## config.mk

```make
export PLATFORM = asap7
export DESIGN_NAME = rti_pop_sequencer
export DESIGN_NICKNAME = d
export VERILOG_FILES = /design/src/rtl/rti_pop_sequencer.sv
export SDC_FILE = /design/constraint.sdc
export NUM_CORES = 1
export LEC_CHECK = 0
export ABC_AREA = 1
export BUFFER_PORTS_ARGS = -buffer_cell BUFx4_ASAP7_75t_R
export CAP_MARGIN = 10
export CORE_ASPECT_RATIO = 0.7
export CORE_UTILIZATION = 50
export CORNER = BC
export DETAILED_ROUTE_END_ITERATION = 10
export PLACE_DENSITY = 0.74
export SYNTH_ARGS = -nofsm -noshare
export SYNTH_HDL_FRONTEND = slang
export SYNTH_SLANG_ARGS = --single-unit
```

## constraint.sdc

```tcl
# times in ps, capacitances in fF
create_clock -name clk -period 345 [get_ports clk]
set_input_delay 34.5 -clock clk [delete_from_list [all_inputs] [get_ports clk]]
set_output_delay 34.5 -clock clk [all_outputs]
set_load 2 [all_outputs]
```

## src/rtl/rti_pop_sequencer.sv

```systemverilog
// ---------------------------------------------------------------------------
// rti_pop_sequencer
//
// Multi-cycle return-from-interrupt sequencer. This is the read-back end of
// the interrupt-entry push. When an RTI is accepted, it pops three words from
// the data-memory stack through a req/ack read port:
//   the saved flags, then the upper PC word, then the lower PC word.
// While it does this it stalls the pipeline. In one final COMMIT cycle it
// strobes the restored PC, flags and SP into the architectural registers.
//
// Stack layout, ascending from the latched SP value S:
//   S+1 flags, S+2 PC high word, S+3 PC low word.
// Address arithmetic wraps modulo 2^ADDR_W.
//
// Ports
//   clk         clock, all state updates on the rising edge
//   reset       synchronous, active-high reset
//   rti_start   one-cycle RTI request from decode (ignored while busy)
//   sp_in       current SP, latched when an RTI is accepted
//   mem_req     read request, held with a stable mem_addr until mem_ack
//   mem_addr    read address
//   mem_rdata   read data, valid when mem_ack is high
//   mem_ack     read complete on this rising edge (ignored without mem_req)
//   stall       freeze fetch/decode; same as busy
//   busy        sequencer is not idle
//   pc_out      restored PC {hi, lo}, held until the next commit
//   pc_load     one-cycle PC load strobe
//   flags_out   restored flags, held until the next commit
//   flags_load  one-cycle flags load strobe
//   sp_out      restored SP = S + 3, held until the next commit
//   sp_load     one-cycle SP load strobe
//   done        one-cycle completion strobe
// ---------------------------------------------------------------------------
module rti_pop_sequencer #(
  parameter int DATA_W = 16,
  parameter int ADDR_W = 12,
  parameter int FLAG_W = 3
) (
  input  logic                clk,
  input  logic                reset,
  input  logic                rti_start,
  input  logic [ADDR_W-1:0]   sp_in,
  output logic                mem_req,
  output logic [ADDR_W-1:0]   mem_addr,
  input  logic [DATA_W-1:0]   mem_rdata,
  input  logic                mem_ack,
  output logic                stall,
  output logic                busy,
  output logic [2*DATA_W-1:0] pc_out,
  output logic                pc_load,
  output logic [FLAG_W-1:0]   flags_out,
  output logic                flags_load,
  output logic [ADDR_W-1:0]   sp_out,
  output logic                sp_load,
  output logic                done
);

  typedef enum logic [2:0] {
    IDLE      = 3'd0,
    POP_FLAGS = 3'd1,
    POP_PC_HI = 3'd2,
    POP_PC_LO = 3'd3,
    COMMIT    = 3'd4
  } state_t;

  state_t                state_q, state_d;
  logic [ADDR_W-1:0]     base_q, base_d;
  logic [FLAG_W-1:0]     flags_word_q, flags_word_d;
  logic [DATA_W-1:0]     pc_hi_q, pc_hi_d;

  logic                  mem_req_q, mem_req_d;
  logic [ADDR_W-1:0]     mem_addr_q, mem_addr_d;
  logic                  busy_q, busy_d;
  logic                  commit_q, commit_d;
  logic [2*DATA_W-1:0]   pc_out_q, pc_out_d;
  logic [FLAG_W-1:0]     flags_out_q, flags_out_d;
  logic [ADDR_W-1:0]     sp_out_q, sp_out_d;

  // Next-state and next-output logic. Every output is registered, so the
  // request/address/strobe values are computed here from the state being
  // entered (state_d) rather than the current one. That way mem_addr is
  // already correct in the first cycle of each pop. The PC low word is never
  // stored separately: it goes straight into pc_out on the edge that ends the
  // last pop, so the restored values are visible in the COMMIT cycle.
  always_comb begin
    state_d      = state_q;
    base_d       = base_q;
    flags_word_d = flags_word_q;
    pc_hi_d      = pc_hi_q;
    pc_out_d     = pc_out_q;
    flags_out_d  = flags_out_q;
    sp_out_d     = sp_out_q;
    commit_d     = 1'b0;

    case (state_q)
      IDLE: begin
        if (rti_start) begin
          base_d  = sp_in;
          state_d = POP_FLAGS;
        end
      end
      POP_FLAGS: begin
        if (mem_ack) begin
          flags_word_d = mem_rdata[FLAG_W-1:0];
          state_d      = POP_PC_HI;
        end
      end
      POP_PC_HI: begin
        if (mem_ack) begin
          pc_hi_d = mem_rdata;
          state_d = POP_PC_LO;
        end
      end
      POP_PC_LO: begin
        if (mem_ack) begin
          pc_out_d    = {pc_hi_q, mem_rdata};
          flags_out_d = flags_word_q;
          sp_out_d    = base_q + ADDR_W'(3);
          commit_d    = 1'b1;
          state_d     = COMMIT;
        end
      end
      COMMIT: begin
        state_d = IDLE;
      end
      default: begin
        state_d = IDLE;
      end
    endcase

    busy_d    = (state_d != IDLE);
    mem_req_d = (state_d == POP_FLAGS) || (state_d == POP_PC_HI) ||
                (state_d == POP_PC_LO);

    case (state_d)
      POP_FLAGS: mem_addr_d = base_d + ADDR_W'(1);
      POP_PC_HI: mem_addr_d = base_d + ADDR_W'(2);
      POP_PC_LO: mem_addr_d = base_d + ADDR_W'(3);
      default:   mem_addr_d = '0;
    endcase
  end

  // State and output registers. Reset is synchronous. It clears all partial
  // data and every output, so an RTI interrupted by reset leaves no trace.
  always_ff @(posedge clk) begin
    if (reset) begin
      state_q      <= IDLE;
      base_q       <= '0;
      flags_word_q <= '0;
      pc_hi_q      <= '0;
      mem_req_q    <= 1'b0;
      mem_addr_q   <= '0;
      busy_q       <= 1'b0;
      commit_q     <= 1'b0;
      pc_out_q     <= '0;
      flags_out_q  <= '0;
      sp_out_q     <= '0;
    end else begin
      state_q      <= state_d;
      base_q       <= base_d;
      flags_word_q <= flags_word_d;
      pc_hi_q      <= pc_hi_d;
      mem_req_q    <= mem_req_d;
      mem_addr_q   <= mem_addr_d;
      busy_q       <= busy_d;
      commit_q     <= commit_d;
      pc_out_q     <= pc_out_d;
      flags_out_q  <= flags_out_d;
      sp_out_q     <= sp_out_d;
    end
  end

  assign mem_req    = mem_req_q;
  assign mem_addr   = mem_addr_q;
  assign busy       = busy_q;
  assign stall      = busy_q;
  assign pc_out     = pc_out_q;
  assign flags_out  = flags_out_q;
  assign sp_out     = sp_out_q;
  assign pc_load    = commit_q;
  assign flags_load = commit_q;
  assign sp_load    = commit_q;
  assign done       = commit_q;

endmodule
```

==> results of run 1 <==
[power breakdown]
| part | switching, W | internal [W] |
|---|---|---|
| sequential | 0.0000118 | 0.000444 |
| combinational | 0.000102 | 0.0000803 |
| clock | 0.000159 | 0.000194 |
| total | 0.000273 | 0.000718 |
[layout by cell type (no fill, tap or decap), types with 6 or more instances in the layout]
cell type / synthesis / layout
NOR2x1: 23 / 23
AOI21x1: 27 / 27
OAI21x1: 22 / 22
NAND2x1: 34 / 34
OA211x2: 12 / 12
NAND2x2: 6 / 6
OA21x2: 89 / 89
NAND3x1: 7 / 7
AO21x1: 34 / 34
INVx1: 104 / 104
DFFHQNx1: 96 / 96
BUFx4: 0 / 106
AND3x1: 7 / 7
XOR2x2: 8 / 8
AND2x2: 14 / 14
[state kept, by name, summed over array words and instances, names as in the netlist]
signal	count
flags_out	3
mem_req	1
base_q	12
mem_addr	12
busy	1
pc_hi_q	16
state_q	3
pc_out	32
sp_out	12
done	1
flags_word_q	3
[final cells by class]
cell class | instances | share of cell area (%)
Multi-Input combinational cell | 298 | 39.52
Sequential cell | 96 | 34.93
Timing Repair Buffer | 102 | 12.97
Inverter | 111 | 6.368
Clock buffer | 13 | 2.929
Tap cell | 70 | 2.547
Clock inverter | 3 | 0.7278
[per-layer routing]
layer	share of wire [%]	vias to the layer above	wire, um
M1	-	1850	-
M2	42	2449	512
M3	45	236	553
M4	9.6	59	118
M5	4.0	0	49
M6	0	0	0
M7	0	-	0
[logic make-up (layout without fill, tap and decap cells)]
logic type                 count (synthesis)  in the layout
adders and majority gates                  1              1
AOI/OAI and AO/OA                        186            186
xor gates and xnor gates                   9              9
and+or+nand+nor                          102            102
DFF                                       96             96
buffers and inverters                    138            229
[metrics by stage]
| stage | power [W] | std cells | hold slack [ps] |
|---|---|---|---|
| finish | 0.0009906 | 693 | 2.976 |
| global route | 0.001015 | 693 | 0.03267 |
| CTS | 0.0009943 | 693 | 2.167 |
| detailed placement | 0.0006547 | 677 | 35.61 |
| global placement | 0.0006531 | 677 | 35.23 |
| floorplan | 0.0006145 | 532 | 32.21 |
[final timing paths]
| path | startpoint | endpoint | slack [ps] | cells after the start |
|---|---|---|---|---|
| hold / removal | mem_rdata[11] | pc_out[11] | 3 | 2 |
| setup / recovery | state_q[1] | mem_addr[7] | 38 | 11 |
| hold reg to reg | pc_hi_q[0] | pc_hi_q[0] | 36 | 1 |
| setup reg to reg | state_q[1] | mem_addr[7] | 38 | 11 |
==> results.cfg, run 1 <==
[synth]
synthXorXnorAreaFrac_pct = 2.157
synth-compound-area-share_pct = 29.00
synth_seq_area_share_pct = 41.83
ys_seq_elements = 96
synthCells = 532
synth_comb_area_leader = compound AO/OA/AOI/OAI gates
yosys.area_share.simple_pct = 15.86
ys_async_sr_fraction_pct = 0
synth_adder_area_share_pct = 0.3050
yosys_warnings = 1
synth_flop_cell = DFFHQNx1
synth.avg_cell_area_sq_um = 0.1258
synthTopCellsByCount = 104 x INVx1, 96 x DFFHQNx1, 89 x OA21x2, 34 x AO21x1, 34 x NAND2x1
synth.area.top_cells = DFFHQNx1 42%, OA21x2 14%, INVx1 6.8%
netlist_area_sq_um = 66.92
synth_fp_nets = 565
synth_most_common_cell = INVx1
netlist.area_leader.share_pct = 41.83
yosysTopAreaCell = DFFHQNx1
synth_cell_types = 30

[sta]
rsz0062_at_grt = no
fin_crit_sh_pct = 88.89
fmax_mhz = 3261
setup_ws_ps = 38.33
worst_pin_slew_ps = 119.3
fin_setup_tns_ps = 0
maxSlewHeadroom_pct = 62.71
report.final.slew_viol_count = 0
setup_viol = 0
clock-skew-final_ps = 3.622
min_period_ps = 306.7
hold_violations = 0

[grt]
grt.overflow.total = 0
grt_pass1_wl_um = 2023
busiest_layer = M2
use_m4_pct = 3.197
grtUsagem2_pct = 19.71
grt_usage_pct = 8.380
m3_usage_pct = 15.54
grt_pass1_vias = 4415
grt_max_degree = 49

[floorplan]
io_pins = 98
start_util_pct = 51.43
die_w_um = 15.83
dieArea_sq_um = 184.8
rows = 35
die_h_um = 11.68
core_sq_um = 130.1

[clock_network]
htreeDepth = 3
hold_buffers = 0
clk_latency_ps = 49
cts_resized = 0
postCtsSetupBuffers = 0
cts_tree = done
cts-root-buf = BUFx4
clock_sinks = 96
path_clk_slew_ps = 24
cts_made_buffers = 9
clock_path_buffers = 2

[detailed_routing]
via_count = 4594
firstDrtPassIters = 4
drc = 0
routed_wl_um = 1233
antenna_left = 0
detail_route.wl_per_cell_um = 1.779
viasPerCell = 6.629
drt_iter0_markers = 89

[placed_design]
dpl_cell_area_sq_um = 77.20
gp_congestion = 0.5577
port_buffers = 97
dp_hpwl_um = 915.8
place_ws_ps = 41.97

[hold_path]
hp-class = in -> reg

[setup_path]
critical_path.startpoint_type = flop
max_stage_delay_ps = 56
arrival_ps = 349
path_buf_inv = 0
crit_required_ps = 387
critical_path_class = reg -> reg
cpMostUsedCell = NAND2x2
critPathTopFamily = simple AND/OR/NAND/NOR gates
critPathSlowestCell = DFFHQNx1
cp_max_fo = 10
worstPathCellList = NAND2x2 > NOR2x2 > NAND2x2 > AO21x1 > FAx1 > NAND2x2 > NOR2x2 > NAND2x2 > AND2x2 > OA21x2 > OA21x2
endpoint_kind = flop

[layout]
stdcell_area_sq_um = 80.13
multi_input_area_sq_um = 31.67
ff_latch_area_sq_um = 27.99
nNetsFinal = 651
utilization_pct = 61.58
antenna_cells = 0
area_growth_pct = 19.74
drive_gt1_share_pct = 42.54
fillers = 685

[status]
status = complete, no violations

[pwr]
p_per_area_nw_per_um2 = 12360
vdd_drop_max_mv = 3.616
leakage_nw = 54.81

[run]
drv_cap = 0
(Power assumes the default switching activity.)
==> run 2: changes to the inputs <==
--- a/config.mk
+++ b/config.mk
@@ -5,7 +5,6 @@
 export SDC_FILE = /design/constraint.sdc
 export NUM_CORES = 1
 export LEC_CHECK = 0
-export ABC_AREA = 1
 export BUFFER_PORTS_ARGS = -buffer_cell BUFx4_ASAP7_75t_R
 export CAP_MARGIN = 10
 export CORE_ASPECT_RATIO = 0.7
==> run 2 against run 1 <==
  * Die area down 0.93%
  * Sequential power about the same
  * Combinational power down 18%
  * First-iteration DRC count up 33%
  * Cell count down 4.2%
  * Non-clock buffer count unchanged
  * Routed wire length up 3.6%
  * Via count up 1.2%
  * Largest cell class unchanged
  * Largest power group unchanged
==> results.cfg, run 2 <==
[setup_path]
cp_max_fo = 9
arrival_ps = 360
crit_required_ps = 393
reg2reg_slack_ps = 34
worstPathCellList = AND4x2 > NAND2x2 > NAND2x1 > INVx1 > FAx1 > INVx1 > AO21x1 > OR3x1 > OA211x2 > OR4x1
crit_start = state_q[0]
path_buf_inv = 2
worstReg2RegStart = state_q[0]
crit_cells = 10
worstSetupEndpoint = mem_addr[10]
ff2ff_path_depth = 10
critPathTopFamily = simple AND/OR/NAND/NOR gates
cpMostUsedCell = INVx1
critical_path.startpoint_type = flop
critical_path_class = reg -> reg
max_stage_delay_ps = 57
worstReg2RegEnd = mem_addr[10]
critPathSlowestCell = DFFHQNx1
endpoint_kind = flop

[synth]
synth_cell_types = 36
synth_most_common_cell = DFFHQNx1
synth.area.top_cells = DFFHQNx1 42%, OA211x2 11%, NAND2x1 7.9%
synth_adder_area_share_pct = 0.3084
ys_async_sr_fraction_pct = 0
netlist_area_sq_um = 66.19
synth_seq_area_share_pct = 42.29
synth-compound-area-share_pct = 21.01
netlist.area_leader.share_pct = 42.29
synthCells = 514
synthXorXnorAreaFrac_pct = 2.181
synth_fp_nets = 547
synth.avg_cell_area_sq_um = 0.1288
synth_comb_area_leader = simple AND/OR/NAND/NOR gates
yosys_warnings = 1
yosysTopAreaCell = DFFHQNx1
synth_flop_cell = DFFHQNx1
yosys.area_share.simple_pct = 24.67
synthTopCellsByCount = 96 x DFFHQNx1, 72 x INVx1, 63 x OA211x2, 60 x NAND2x1
ys_seq_elements = 96

[clock_network]
cts_made_buffers = 9
postCtsSetupBuffers = 0
clk_latency_ps = 49
hold_buffers = 0
cts-root-buf = BUFx4
clock_path_buffers = 2
path_clk_slew_ps = 23
clock_sinks = 96
cts_tree = done
htreeDepth = 3
cts_resized = 0

[grt]
grt_usage_pct = 8.632
grt_pass1_wl_um = 2060
grt_pass1_vias = 4327
grt.overflow.total = 0
grt_max_degree = 76

[pwr]
p_per_area_nw_per_um2 = 11720
vdd_drop_max_mv = 4.312
seqPwrFrac_pct = 49.5
switching_share_pct = 26.79
clock_power_share_pct = 34.3
switchingPower_w = 0.0002454
p_int_w = 0.0006705
leakage_nw = 54.29
pwr-share-comb_pct = 16.2

[sta]
min_period_ps = 311.3
rsz0062_at_grt = no
clock-skew-final_ps = 3.134
fin_setup_tns_ps = 0
report.final.slew_viol_count = 0
fmax_mhz = 3212
setup_viol = 0
fin_hold_ws_ps = 3.397
worst_pin_slew_ps = 147.8
maxSlewHeadroom_pct = 53.80
hold_violations = 0
fin_crit_sh_pct = 90.24

[placed_design]
dp_hpwl_um = 939.5
port_buffers = 97
gp_congestion = 0.5702
dpl_cell_area_sq_um = 75.42

[detailed_routing]
routed_wl_um = 1277
firstDrtPassIters = 4
via_count = 4647
drt_iter0_markers = 118
detail_route.wl_per_cell_um = 1.923
viasPerCell = 6.998
antenna_left = 0
drc = 0

[hold_path]
hp-class = in -> reg

[layout]
final_common_cell = BUFx4
nNetsFinal = 622
multi_input_area_sq_um = 31.90
drive_gt1_share_pct = 46.46
layout.cells.most_common_list = 106 x BUFx4, 96 x DFFHQNx1, 72 x INVx1
ff_latch_area_sq_um = 27.99
area_growth_pct = 18.08
antenna_cells = 0
fillers = 666
largest_register_ffs = 32
stdcell_area_sq_um = 78.16

[floorplan]
die_w_um = 15.75
io_pins = 98
dieArea_sq_um = 183.1
die_h_um = 11.63
core_sq_um = 129.6
start_util_pct = 51.07
rows = 35

[status]
status = complete, no violations

[run]
drv_cap = 0
run 2: metrics by stage:
stage,util (%),setup slack [ps],std cells,power (W)
floorplan,-,23.51,514,0.0005862
global placement,58.19,41.41,648,0.0006172
detailed placement,58.19,33.24,648,0.0006183
CTS,60.30,36.92,664,0.0009190
global route,60.30,23.54,664,0.0009388
finish,60.30,33.67,664,0.0009160
run 2: how the worst min path moves through the flow:
stage,start,end,slack (ps),cells past startpoint
6_report,reset,mem_addr[0],3,2
5_1_grt,reset,mem_addr[0],2,2
4_1_cts,reset,mem_addr[0],3,2
3_5_place_dp,state_q[2],state_q[1],49,1
3_3_place_gp,state_q[2],state_q[1],48,1
2_1_floorplan,mem_rdata[0],flags_word_q[0],46,1
run 2: power groups by stage:
stage | Clock [W] | Combinational (W) | Sequential [W]
final | 0.000314 | 0.000149 | 0.000453
after floorplan | 0 | 0.000118 | 0.000468
after global routing | 0.000330 | 0.000155 | 0.000454
after global placement | 0 | 0.000147 | 0.000470
after detailed placement | 0 | 0.000148 | 0.000470
after CTS | 0.000317 | 0.000149 | 0.000453
run 2: area by class of cell:
type                            instances  area share (%)
Inverter                               72           4.029
Multi-Input combinational cell        308           40.81
Timing Repair Buffer                  102           13.23
Tap cell                               70           2.611
Sequential cell                        96           35.81
Clock buffer                           12           2.388
Clock inverter                          4           1.119
run 2: routing by layer:
layer | GRT usage [%] | wire, um | vias to the layer above
M6 | 0 | 0 | 0
M3 | 14.92 | 534 | 294
M1 | - | - | 1865
M5 | 2.514 | 57 | 0
M2 | 21.98 | 552 | 2419
M4 | 3.111 | 132 | 69
M7 | 0 | 0 | -
run 2: cells by family after synthesis:
| family | Yosys count |
|---|---|
| AND/OR/NAND/NOR | 179 |
| AO/OA/AOI/OAI | 119 |
| buffers and inverters | 110 |
| flip-flops | 96 |
| XOR/XNOR | 9 |
| adder cells (fa/ha/maj) | 1 |
